### config.mk
export PLATFORM = asap7
export DESIGN_NAME = ram_rr_arbiter
export DESIGN_NICKNAME = d
export VERILOG_FILES = /design/src/rtl/ram_rr_arbiter.sv
export SDC_FILE = /design/constraint.sdc
export NUM_CORES = 1
export LEC_CHECK = 0
export ABC_AREA = 1
export BUFFER_PORTS_ARGS = -buffer_cell BUFx2_ASAP7_75t_R
export CAP_MARGIN = 25
export CORE_MARGIN = 1
export CORE_UTILIZATION = 45
export CORNER = BC
export DETAILED_ROUTE_END_ITERATION = 6
export GPL_TIMING_DRIVEN = 0
export MAX_ROUTING_LAYER = M5
export PLACE_DENSITY_LB_ADDON = 0.25
export SETUP_SLACK_MARGIN = 15.0
export SYNTH_ARGS = -nofsm -noshare
export SYNTH_HDL_FRONTEND = slang
export SYNTH_SLANG_ARGS = --single-unit
export TNS_END_PERCENT = 20
### constraint.sdc
# times in ps, capacitances in fF
create_clock -name clk -period 506 [get_ports clk]
set_clock_uncertainty 20 [all_clocks]
set_input_delay 25.3 -clock clk [delete_from_list [all_inputs] [get_ports clk]]
set_output_delay 25.3 -clock clk [all_outputs]
set_load 2 [all_outputs]
### src/rtl/ram_rr_arbiter.sv
// ============================================================================
// Module      : ram_rr_arbiter
// Description : Round-robin arbiter sharing one single-port RAM between
//               NCORES cores, with quantum-limited grants and tagged read return.
// Revision    : 1.0 - initial release
// ============================================================================
`default_nettype none

module ram_rr_arbiter #(
    parameter int NCORES    = 4,
    parameter int AW        = 8,
    parameter int DW        = 8,
    parameter int RD_LAT    = 1,
    parameter int MAX_BURST = 8
) (
    input  logic                 clk,
    input  logic                 rst,
    input  logic [NCORES-1:0]    req,
    input  logic [NCORES-1:0]    wr,
    input  logic [NCORES*AW-1:0] addr,
    input  logic [NCORES*DW-1:0] wdata,
    output logic [NCORES-1:0]    gnt,
    output logic [NCORES-1:0]    rvalid,
    output logic [DW-1:0]        rdata,
    output logic [AW-1:0]        ram_addr,
    output logic [DW-1:0]        ram_din,
    output logic                 ram_wren,
    input  logic [DW-1:0]        ram_q
);

    localparam int PW = (NCORES > 1) ? $clog2(NCORES) : 1;
    localparam int CW = $clog2(MAX_BURST + 1);
    localparam int TD = RD_LAT + 1;

    typedef enum logic [0:0] {
        S_IDLE = 1'b0,
        S_OWN  = 1'b1
    } state_t;

    state_t                 state_q, state_d;
    logic [PW-1:0]          own_q, own_d;
    logic [PW-1:0]          ptr_q, ptr_d;
    logic [CW-1:0]          cnt_q, cnt_d;
    logic [NCORES-1:0]      gnt_q, gnt_d;
    logic [TD-1:0]          tag_v_q, tag_v_d;
    logic [TD-1:0][PW-1:0]  tag_idx_q, tag_idx_d;
    logic [DW-1:0]          rdata_q, rdata_d;

    logic w_issue;
    logic w_others;
    logic w_last;
    logic w_release;

    function automatic logic [PW-1:0] next_idx(input logic [PW-1:0] k);
        return (int'(k) == NCORES - 1) ? '0 : k + PW'(1);
    endfunction

    // First requester at or after start, wrapping from NCORES-1 to 0.
    function automatic logic [PW-1:0] first_req(input logic [NCORES-1:0] r,
                                                input logic [PW-1:0]     start);
        logic [PW-1:0] idx;
        logic [PW-1:0] win;
        logic          found;
        idx   = start;
        win   = start;
        found = 1'b0;
        for (int i = 0; i < NCORES; i++) begin
            if (!found && r[idx]) begin
                win   = idx;
                found = 1'b1;
            end
            idx = next_idx(idx);
        end
        return win;
    endfunction

    assign w_issue   = |(req & gnt_q);
    assign w_others  = |(req & ~gnt_q);
    assign w_last    = (cnt_q == CW'(MAX_BURST - 1));
    assign w_release = (state_q == S_OWN) &&
                       (!req[own_q] || (w_issue && w_last && w_others));

    always_comb begin
        state_d = state_q;
        own_d   = own_q;
        ptr_d   = ptr_q;
        cnt_d   = cnt_q;
        case (state_q)
            S_IDLE: begin
                if (|req) begin
                    state_d = S_OWN;
                    own_d   = first_req(req, ptr_q);
                    cnt_d   = '0;
                end
            end
            S_OWN: begin
                if (w_release) begin
                    ptr_d = next_idx(own_q);
                    cnt_d = '0;
                    if (w_others) begin
                        own_d = first_req(req, next_idx(own_q));
                    end else begin
                        state_d = S_IDLE;
                    end
                end else if (w_issue) begin
                    // Quantum expiry with nobody waiting just restarts the count.
                    cnt_d = w_last ? '0 : cnt_q + CW'(1);
                end
            end
            default: state_d = S_IDLE;
        endcase
        gnt_d = (state_d == S_OWN) ? (NCORES'(1) << own_d) : '0;
    end

    always_comb begin
        tag_v_d   = {tag_v_q[TD-2:0], w_issue & ~wr[own_q]};
        tag_idx_d = {tag_idx_q[TD-2:0], own_q};
        rdata_d   = ram_q;
    end

    always_ff @(posedge clk or posedge rst) begin
        if (rst) begin
            state_q   <= S_IDLE;
            own_q     <= '0;
            ptr_q     <= '0;
            cnt_q     <= '0;
            gnt_q     <= '0;
            tag_v_q   <= '0;
            tag_idx_q <= '0;
            rdata_q   <= '0;
        end else begin
            state_q   <= state_d;
            own_q     <= own_d;
            ptr_q     <= ptr_d;
            cnt_q     <= cnt_d;
            gnt_q     <= gnt_d;
            tag_v_q   <= tag_v_d;
            tag_idx_q <= tag_idx_d;
            rdata_q   <= rdata_d;
        end
    end

    assign gnt      = gnt_q;
    assign rdata    = rdata_q;
    assign rvalid   = tag_v_q[TD-1] ? (NCORES'(1) << tag_idx_q[TD-1]) : '0;
    assign ram_addr = addr[own_q*AW +: AW];
    assign ram_din  = wdata[own_q*DW +: DW];
    assign ram_wren = w_issue & wr[own_q];

endmodule

`default_nettype wire

==> results.tsv, run 1 <==
stage	metric	value	unit
run_status	status	finished clean	
synthesis	YS warnings	1	
global_routing	gr ovfl total	0	
route	DR vias/cell	5.72	
clocking	Worst-path clk slew	31	ps
die	CORE AREA	81.3	µm²
job	maxcap violations	0	
synthesis	Yosys top cell area share	0.271	
sta	final setup violating endpoints	0	
synthesis	area leader, netlist	DFFASRHQNx1	
synthesis	Mapped Area	37.7	µm²
sta	final period utilization	0.559	
die	I/O pins	115	
finish	ANT cells	0	
sta	Tightest Pin Transition	167	ps
min_path	Hold WC Path Type	in2reg	
route	M3 WL	381	µm
clocking	Num Clock Sinks	27	
finish	Area Overhead vs Synth	36.9	%
global_routing	first-pass GRT wire length	1.41	mm
finish	# nets final	579	
critical_path	Setup crit start kind	flip-flop	
critical_path	CP Capture Type	primary output	
route	drt total wl	850	µm
route	# DRC	0	
route	Routed WL per cell	1.51	µm
critical_path	critical path arrival	238	ps
placed_design	HPWL Detailed	701	µm
route	drt pass-1 iters	3	
synthesis	synthesized flop and latch total	27	
global_routing	largest net degree at the start of global routing	28	
power_and_ir_drop	Worst VDD drop	3.53	mV
route	Detail Route Antenna Nets	0	
global_routing	Overall Global Routing Usage	0.112	
critical_path	R2R setup slack	244	ps
route	DR iter-0 viols	36	
finish	share of cells above drive strength 1	0.496	
synthesis	Distinct cells, synth	30	
route	routed wl M4	99	µm
sta	final hold vios	0	
route	vias	3212	
synthesis	Synth Instances	321	
synthesis	syn avg cell area	0.117	µm²
clocking	worst skew pair latency	37	ps
synthesis	top area cells in the synthesized netlist	DFFASRHQNx1, OAI21x1, NAND2x1, OA21x2, AO21x1	
sta	post-route minimum period	283	ps
clocking	post_cts resized	0	
sta	unrepaired setup endpoints after global routing	false	
placed_design	number of placed instances, taps included	525	
placed_design	Final Wtd Congestion	0.591	
clocking	H-tree depth	1	
placed_design	# port buffers	112	
clocking	root buffer cell	BUFx2	
sta	setup TNS	0	ps
critical_path	largest fanout on the critical path	10	
die	initial core utilization	0.464	
sta	fin. max-slew vios	0	
die	Die H	11.2	µm
synthesis	register area share after synthesis	0.271	
clocking	number of buffers created by CTS	3	
sta	fmax	3.53	GHz
power_and_ir_drop	Leakage	27.6	nW
finish	non-filler instance count after layout	562	
route	M2 Wirelength	320	µm
clocking	CTS tree	done	
sta	Max-slew headroom	0.480	
finish	fillers	455	
die	Row Count	33	
power_and_ir_drop	P per Cell Area	17600	nW/µm²
global_routing	number of global-route vias before repair	3274	
critical_path	WP data required	461	ps
critical_path	crit path kind	reg2out	
clocking	Clock Path Buffers	2	
die	Die W	11.2	µm
die	die area	124	µm²
==> final timing paths <==
kind,from,endpoint,cells after the start
hold / removal,wr[2],tag_v_q[0]$_DFF_PP0_,4
setup reg to reg,ptr_q[0]$_DFFE_PP0P_,gnt[1]$_DFF_PP0_,12
min in group asynchronous,rst,rdata[3]$_DFF_PP0_,2
hold reg to reg,tag_v_q[0]$_DFF_PP0_,tag_v_q[1]$_DFF_PP0_,1
setup / recovery,own_q[0]$_DFF_PP0_,ram_din[1],7
max in group asynchronous,rst,rdata[6]$_DFF_PP0_,2
==> repair_timing <==
action,4_1_cts,5_1_grt
setup buffers,0,0
hold endpoints to repair,9,0
hold buffers,33,0
==> critical path, stage by stage (launching register included) <==
cell         delay (ps)
DFFASRHQNx1          54
BUFx6f               21
BUFx2                25
BUFx2                28
AND2x2               20
AO21x1               15
AO22x1               19
BUFx2                16
==> where the power goes <==
part	total [mW]	internal, mW	switching [mW]
Sequential	0.130	0.110	0.0191
Clock	0.0334	0.0106	0.0228
Combinational	0.744	0.322	0.422
==> final cells by class <==
| class | instances | area, µm² | share of cell area |
|---|---|---|---|
| Buffer | 17 | 1.62 | 0.0313 |
| Clock buffer | 4 | 0.292 | 0.00565 |
| Inverter | 48 | 2.20 | 0.0426 |
| Multi-Input combinational cell | 228 | 23.6 | 0.457 |
| Sequential cell | 27 | 10.2 | 0.198 |
| Tap cell | 66 | 1.92 | 0.0373 |
| Tie cell | 27 | 1.18 | 0.0229 |
| Timing Repair Buffer | 145 | 10.6 | 0.205 |
==> stage by stage <==
stage	area (µm²)	utilization	setup slack [ps]	hold WS, ps	total power [mW]
2_1_floorplan	38.8	-	258	-4.67	0.758
3_3_place_gp	48.9	0.602	250	6.34	0.865
3_5_place_dp	48.9	0.602	248	6.46	0.872
4_1_cts	51.6	0.635	225	1.70	0.910
5_1_grt	51.6	0.635	216	0.544	0.947
6_report	51.6	0.635	223	1.88	0.907
==> layout by cell type, fill, tap and decap left out <==
| master | Yosys | layout |
|---|---|---|
| NOR3x1 | 1 | 1 |
| INVx1 | 44 | 44 |
| AOI21x1 | 14 | 14 |
| BUFx6f | 2 | 2 |
| OAI21x1 | 26 | 26 |
| AO21x1 | 25 | 25 |
| NAND3x1 | 3 | 3 |
| OR2x2 | 16 | 16 |
| NOR2x1 | 24 | 24 |
| XOR2x2 | 2 | 2 |
| AO22x1 | 16 | 16 |
| AND3x1 | 7 | 7 |
| NAND3x2 | 1 | 1 |
| OR3x1 | 1 | 1 |
| BUFx2 | 11 | 160 |
| AND4x1 | 1 | 1 |
| INVx2 | 3 | 3 |
| TIEHIx1 | 1 | 27 |
| INVx5 | 1 | 1 |
| NOR2x2 | 7 | 7 |
| BUFx3 | 3 | 3 |
| AND2x2 | 22 | 22 |
| AOI211x1 | 1 | 1 |
| NAND2x1 | 33 | 33 |
| AND2x4 | 1 | 1 |
| DFFASRHQNx1 | 27 | 27 |
| BUFx12f | 1 | 1 |
| OA21x2 | 22 | 22 |
| AND4x2 | 1 | 1 |
| NAND2x2 | 4 | 4 |
==> registers in the layout, summed over array words and instances, names as in the netlist <==
signal / count
tag_idx_d: 2
rdata: 8
cnt_q: 4
state_q: 1
gnt: 4
tag_idx_q: 2
own_q: 2
ptr_q: 2
tag_v_q: 2
==> metal layers <==
layer / up-vias / share of wire / GRT usage
M1: 1356 / - / -
M2: 1623 / 0.38 / 0.185
M3: 190 / 0.45 / 0.162
M4: 43 / 0.12 / 0.0402
M5: 0 / 0.056 / 0.0363
M6: 0 / 0 / -
M7: - / 0 / -
==> Yosys cell counts <==
cell type     n
OAI21x1      26
AND2x4        1
BUFx2        11
OA21x2       22
NAND2x2       4
INVx5         1
AND4x2        1
INVx2         3
BUFx6f        2
BUFx3         3
BUFx12f       1
NOR3x1        1
NAND2x1      33
TIEHIx1       1
OR2x2        16
NOR2x2        7
DFFASRHQNx1  27
AND2x2       22
OR3x1         1
AO21x1       25
AO22x1       16
AOI211x1      1
INVx1        44
NAND3x2       1
NOR2x1       24
AND4x1        1
AND3x1        7
AOI21x1      14
XOR2x2        2
NAND3x1       3
==> cells by family after synthesis <==
family,synth area share
flip-flops,0.271
AND/OR/NAND/NOR,0.316
XOR/XNOR,0.00851
AO/OA/AOI/OAI,0.302
other,0.00116
buffers and inverters,0.101
Power figures use the tool's default switching activity.
==> run 2: changes to the inputs <==
--- a/config.mk
+++ b/config.mk
@@ -5,11 +5,11 @@
 export SDC_FILE = /design/constraint.sdc
 export NUM_CORES = 1
 export LEC_CHECK = 0
-export ABC_AREA = 1
+export ABC_AREA = 0
 export BUFFER_PORTS_ARGS = -buffer_cell BUFx2_ASAP7_75t_R
 export CAP_MARGIN = 25
 export CORE_MARGIN = 1
-export CORE_UTILIZATION = 45
+export CORE_UTILIZATION = 44
 export CORNER = BC
 export DETAILED_ROUTE_END_ITERATION = 6
 export GPL_TIMING_DRIVEN = 0
==> constraint.sdc (replaced) <==
# times in ps, capacitances in fF
create_clock -name clk -period 240 [get_ports clk]
set_clock_uncertainty 20 [all_clocks]
set_input_delay 12 -clock clk [delete_from_list [all_inputs] [get_ports clk]]
set_output_delay 12 -clock clk [all_outputs]
set_load 2 [all_outputs]
==> results.tsv, run 2 <==
stage	metric	value	unit	change
sta	final period utilization	1.15		
job	maxcap violations	0		unchanged
finish	final instance area	50.0	µm²	-3.1%
synthesis	YS warnings	1		unchanged
finish	non-filler instance count after layout	539		-4.1%
synthesis	register area share after synthesis	0.318		+0.0463
global_routing	largest net degree at the start of global routing	28		unchanged
route	vias	3171		-1.3%
critical_path	largest fanout on the critical path	6		-4
critical_path	critical path arrival	286	ps	+48 ps
die	I/O pins	115		unchanged
synthesis	Synth Instances	271		-16%
global_routing	Overall Global Routing Usage	0.119		+0.00681
power_and_ir_drop	Leakage	29.0	nW	+5.1%
placed_design	Final Wtd Congestion	0.544		-7.9%
synthesis	synthesized flop and latch total	27		unchanged
sta	fin. max-slew vios	0		unchanged
global_routing	gr ovfl total	0		unchanged
placed_design	number of placed instances, taps included	472		-10%
clocking	Clock Path Buffers	2		unchanged
power_and_ir_drop	Worst VDD drop	7.74	mV	+120%
sta	fmax	3.63	GHz	
clocking	worst skew pair latency	39	ps	+2 ps
finish	Area Overhead vs Synth	55.4	%	
finish	# nets final	560		-3.3%
sta	final hold vios	2		+2
critical_path	WP data required	251	ps	-210 ps
route	drt pass-1 iters	3		unchanged
clocking	number of buffers created by CTS	3		unchanged
synthesis	syn avg cell area	0.119	µm²	+1.2%
critical_path	crit path kind	reg2reg		
placed_design	# port buffers	113		+0.89%
critical_path	CP Capture Type	flip-flop		
sta	post-route minimum period	275	ps	
route	# DRC	0		unchanged
clocking	CTS tree	done		
clocking	root buffer cell	BUFx2		
min_path	Hold WC Path Type	in2async		
sta	hold slack	-0.324	ps	-2.21 ps
die	die area	111	µm²	-10%
finish	commonest non-fill, non-tap cells in the layout	BUFx2, AO21x1, BUFx3, AND2x2, INVx1		
run_status	status	finished, violations left		
route	drt total wl	827	µm	-2.7%
critical_path	Setup crit start kind	flip-flop		
synthesis	Distinct cells, synth	33		+10%
finish	most common cell after layout, fill and taps aside	BUFx2		
sta	Max-slew headroom	0.506		+0.0268
route	Routed WL per cell	1.53	µm	+1.4%
synthesis	top area cells in the synthesized netlist	DFFASRHQNx1, AO21x1, AND2x2, OA21x2, OR2x2		
finish	ANT cells	0		unchanged
placed_design	HPWL Detailed	614	µm	-12%
route	Detail Route Antenna Nets	0		unchanged
synthesis	Mapped Area	32.2	µm²	-15%
sta	final setup violating endpoints	26		+26
sta	setup ws final	-35.2	ps	-258 ps
finish	share of cells above drive strength 1	0.621		+0.125
placed_design	Place WS	-44.0	ps	-292 ps
route	DR vias/cell	5.88		+2.9%
synthesis	Post-synth top cells	AO21x1, AND2x2, INVx1		
synthesis	area leader, netlist	DFFASRHQNx1		
route	DR iter-0 viols	87		+140%
power_and_ir_drop	Pwr Total	1.64	mW	+81%
sta	unrepaired setup endpoints after global routing	true		
global_routing	first-pass GRT wire length	1.36	mm	-3.8%
global_routing	number of global-route vias before repair	3201		-2.2%
die	initial core utilization	0.454		-0.00982
die	CORE AREA	71.0	µm²	-13%
clocking	Num Clock Sinks	27		unchanged
sta	Tightest Pin Transition	158	ps	-8.57 ps
synthesis	Synth Flop Type	DFFASRHQNx1		
power_and_ir_drop	P per Cell Area	32800	nW/µm²	+87%
die	Row Count	31		-6.1%
die	Die H	10.6	µm	-5.4%
run_status	failing checks	negative hold slack, negative setup slack		
clocking	H-tree depth	1		unchanged
clocking	Worst-path clk slew	36	ps	+5 ps
synthesis	Yosys top cell area share	0.318		+0.0463
placed_design	Post-DP Area	43.4	µm²	-11%
synthesis	most common cell in the synthesized netlist	AO21x1		
finish	Largest register FFs	8		unchanged
synthesis	ys async rst share	1.00		unchanged
die	Die W	10.6	µm	-5.4%
[run 2: changes by cell type after synthesis, sizes merged, moves of 5 or more]
cell	before	now
AO21	25	38
OR3	1	10
INV	48	35
OA211	0	6
OR4	0	6
AO22	16	5
NOR2	31	9
OAI21	26	2
NAND2	37	6
BUF	17	22
AND2	23	35
AOI21	14	2
[run 2: stage by stage]
step | utilization | hold slack [ps] | TNS, ps
after floorplan | - | -18.0 | -134
after global placement | 0.611 | -6.90 | -195
after detailed placement | 0.611 | -6.88 | -198
after CTS | 0.701 | 0.394 | -342
after global routing | 0.705 | 0.676 | -545
final | 0.705 | -0.324 | -391
[run 2: logic make-up after synthesis]
| logic type | synth area share |
|---|---|
| XOR/XNOR | 0.00996 |
| AND/OR/NAND/NOR | 0.298 |
| other | 0.00136 |
| AO/OA/AOI/OAI | 0.267 |
| flip-flops | 0.318 |
| buffers and inverters | 0.106 |
[run 2: worst paths after layout]
| kind | slack (ps) | end | start | cells after the start |
|---|---|---|---|---|
| setup reg to reg | -35 | gnt[3]$_DFF_PP0_ | own_q[1]$_DFF_PP0_ | 10 |
| min in group clk | 0.8 | tag_v_q[0]$_DFF_PP0_ | req[2] | 4 |
| max in group asynchronous | 174 | tag_idx_d[3]$_DFF_PP0_ | rst | 3 |
| setup / recovery | -35 | gnt[3]$_DFF_PP0_ | own_q[1]$_DFF_PP0_ | 10 |
| hold reg to reg | 11 | tag_v_q[1]$_DFF_PP0_ | tag_v_q[0]$_DFF_PP0_ | 1 |
| hold / removal | -0.3 | tag_v_q[0]$_DFF_PP0_ | rst | 3 |
[run 2: final cells by class]
cell class / instances / area (µm²)
plain buffers: 22 / 2.43
fillers: 434 / 20.9
repair buffers: 176 / 13.6
tie cells: 27 / 1.18
multi-input cells: 186 / 18.8
well taps: 62 / 1.81
clock buffers: 3 / 0.219
clock inverters: 1 / 0.0875
flip-flops and latches: 27 / 10.2
inverters: 35 / 1.62
[run 2: timing repair]
action,CTS,global route
endpoints found under the hold margin,38,0
gates resized for setup,45,3
pin swaps,9,4
hold buffers,46,0
setup buffers,13,2
cloned,2,0
setup endpoints to repair,28,27
[run 2: per-layer routing]
| metal | track usage | routed length [µm] | part of all wire |
|---|---|---|---|
| M2 | 0.185 | 272 | 0.33 |
| M3 | 0.188 | 392 | 0.47 |
| M4 | 0.0237 | 70 | 0.085 |
| M5 | 0.0494 | 92 | 0.11 |
| M6 | - | 0 | 0 |
| M7 | - | 0 | 0 |
[run 2: worst max-delay path, stage by stage (launching register included)]
cell,delay [ps]
DFFASRHQNx1,48
BUFx3,17
NAND2x1,8
OA211x2,28
OR4x1,29
OA211x2,29
BUFx6f,16
NAND3x2,9
AOI211x1,26
INVx3,14
AND3x4,20
[run 2: power by group]
group	total, mW	switching (mW)	internal [mW]
clock	0.0754	0.0551	0.0204
sequential	0.263	0.0324	0.230
combinational	1.30	0.551	0.750
total	1.64	0.639	1.00
==> run 3: changes to the inputs <==
--- a/config.mk
+++ b/config.mk
@@ -16,6 +16,7 @@
 export MAX_ROUTING_LAYER = M5
 export PLACE_DENSITY_LB_ADDON = 0.25
 export SETUP_SLACK_MARGIN = 15.0
+export SKIP_LAST_GASP = 1
 export SYNTH_ARGS = -nofsm -noshare
 export SYNTH_HDL_FRONTEND = slang
 export SYNTH_SLANG_ARGS = --single-unit
==> results.tsv, run 3 (synthesis gave the netlist of run 2 again) <==
stage	metric	value	unit	change
critical_path	critical path arrival	286	ps	about the same
critical_path	Slowest cell on crit path	DFFASRHQNx1		
sta	fin. max-slew vios	0		unchanged
route	Routed WL per cell	1.54	µm	+0.12%
job	maxcap violations	0		unchanged
route	drt pass-1 iters	4		+1
placed_design	# port buffers	113		unchanged
finish	Area Overhead vs Synth	54.1	%	
global_routing	number of global-route vias before repair	3201		unchanged
route	vias	3163		-0.25%
critical_path	depth of the most critical reg-to-reg path	10		unchanged
run_status	failing checks	negative setup slack		
critical_path	crit path kind	reg2reg		
finish	most common cell after layout, fill and taps aside	BUFx2		
finish	Multi-input gate area	18.8	µm²	-0.31%
critical_path	FF-to-FF End	gnt[3]$_DFF_PP0_		
power_and_ir_drop	P per Cell Area	32200	nW/µm²	-1.7%
placed_design	Place WS	-44.0	ps	unchanged
placed_design	Final Wtd Congestion	0.544		unchanged
critical_path	CP most frequent cell	OA211x2		
critical_path	CP startpoint	own_q[1]$_DFF_PP0_		
finish	share of cells above drive strength 1	0.618		-0.00210
critical_path	Critical Path End	gnt[3]$_DFF_PP0_		
power_and_ir_drop	Worst VDD drop	7.74	mV	about the same
min_path	Hold WC Path Type	in2async		
clocking	H-tree depth	1		unchanged
finish	fillers	445		+2.5%
run_status	status	finished, violations left		
die	Die H	10.6	µm	unchanged
sta	Max-slew headroom	0.506		-0.000713
route	Detail Route Antenna Nets	0		unchanged
sta	unrepaired setup endpoints after global routing	true		
die	initial core utilization	0.454		unchanged
critical_path	worst reg2reg path startpoint	own_q[1]$_DFF_PP0_		
power_and_ir_drop	Pwr Total	1.60	mW	-2.5%
route	DR iter-0 viols	59		-32%
route	# DRC	0		unchanged
clocking	root buffer cell	BUFx2		
finish	Largest register FFs	8		unchanged
power_and_ir_drop	Leakage	28.5	nW	-1.9%
global_routing	gr ovfl total	0		unchanged
finish	Sequential Area	10.2	µm²	unchanged
critical_path	CP Capture Type	flip-flop		
sta	post-route minimum period	276	ps	+0.513 ps
clocking	number of buffers created by CTS	3		unchanged
clocking	CTS tree	done		
placed_design	Post-DP Area	43.4	µm²	unchanged
finish	# nets final	560		unchanged
critical_path	Setup crit start kind	flip-flop		
finish	ANT cells	0		unchanged
sta	final setup violating endpoints	26		unchanged
critical_path	crit-path cells	BUFx3, NAND2x1, OA211x2, OR4x1, OA211x2, BUFx6f, NAND3x2, AOI211x1, INVx3, AND3x4		
critical_path	Levels on crit path	10		unchanged
finish	final instance area	49.6	µm²	-0.82%
die	Row Count	31		unchanged
clocking	worst skew pair latency	39	ps	about the same
die	Die W	10.6	µm	unchanged
route	DR vias/cell	5.87		-0.25%
die	die area	111	µm²	unchanged
global_routing	first-pass GRT wire length	1.35	mm	-0.44%
sta	setup ws final	-35.7	ps	-0.513 ps
global_routing	largest net degree at the start of global routing	28		unchanged
sta	fmax	3.63	GHz	-0.19%
finish	commonest non-fill, non-tap cells in the layout	BUFx2, AO21x1, AND2x2, INVx1		
die	I/O pins	115		unchanged
clocking	Num Clock Sinks	27		unchanged
die	CORE AREA	71.0	µm²	unchanged
critical_path	R2R setup slack	-36	ps	about the same
critical_path	Top Family by Delay on Critical Path	compound AO/OA/AOI/OAI gates		
sta	final hold vios	0		-2
critical_path	CP max stage delay	48	ps	about the same
sta	Tightest Pin Transition	158	ps	+0.228 ps
global_routing	Overall Global Routing Usage	0.118		-0.000503
critical_path	sum of buffers and inverters on the critical path	3		unchanged
sta	final period utilization	1.15		+0.00214
clocking	Clock Path Buffers	2		unchanged
critical_path	largest fanout on the critical path	6		unchanged
route	drt total wl	828	µm	+0.12%
critical_path	WP data required	250	ps	about the same
placed_design	HPWL Detailed	614	µm	unchanged
clocking	Worst-path clk slew	36	ps	about the same
## run 3: worst min path at each step
stage | cells past startpoint | end | slack [ps]
floorplan | 0 | rdata[0]$_DFF_PP0_ | -18
global placement | 1 | rdata[1]$_DFF_PP0_ | -7
detailed placement | 1 | rdata[7]$_DFF_PP0_ | -7
CTS | 4 | tag_v_q[0]$_DFF_PP0_ | 0.4
global route | 4 | tag_v_q[0]$_DFF_PP0_ | 0.7
finish | 3 | tag_v_q[0]$_DFF_PP0_ | 0.07
## run 3: per-stage QoR
step | hold WS (ps) | instances | util | TNS, ps
after global placement | -6.90 | 472 | 0.611 | -195
after detailed placement | -6.88 | 472 | 0.611 | -198
final | 0.0728 | 539 | 0.699 | -431
after floorplan | -18.0 | 297 | - | -134
after global routing | 0.676 | 539 | 0.699 | -592
after CTS | 0.394 | 537 | 0.696 | -379
## run 3: cell type report
type	count	area share
Tie cell	27	0.0238
Multi-Input combinational cell	186	0.378
Tap cell	62	0.0364
Buffer	22	0.0488
Clock inverter	1	0.00176
Clock buffer	3	0.00441
Sequential cell	27	0.206
Inverter	35	0.0326
Timing Repair Buffer	176	0.268
## run 3: power breakdown
part	switching, mW	internal [mW]	leakage, nW
Clock	0.0547	0.0203	0.196
Sequential	0.0325	0.230	3.10
Combinational	0.546	0.715	25.2
## run 3: worst min-delay path: cells and delay by family
kind     cells  cell delay [ps]
buf+inv      3               83
## run 3: routing by layer
layer	track usage	wire length, µm
M7	-	0
M3	0.187	393
M6	-	0
M5	0.0498	91
M2	0.183	276
M4	0.0241	67
## run 3: timing repair
item,4_1_cts,5_1_grt
resized for setup,26,2
endpoints found under the hold margin,38,0
hold buffers,46,0
setup endpoints to repair,28,27
cloned,2,0
pin swaps,7,4
setup buffers,13,2
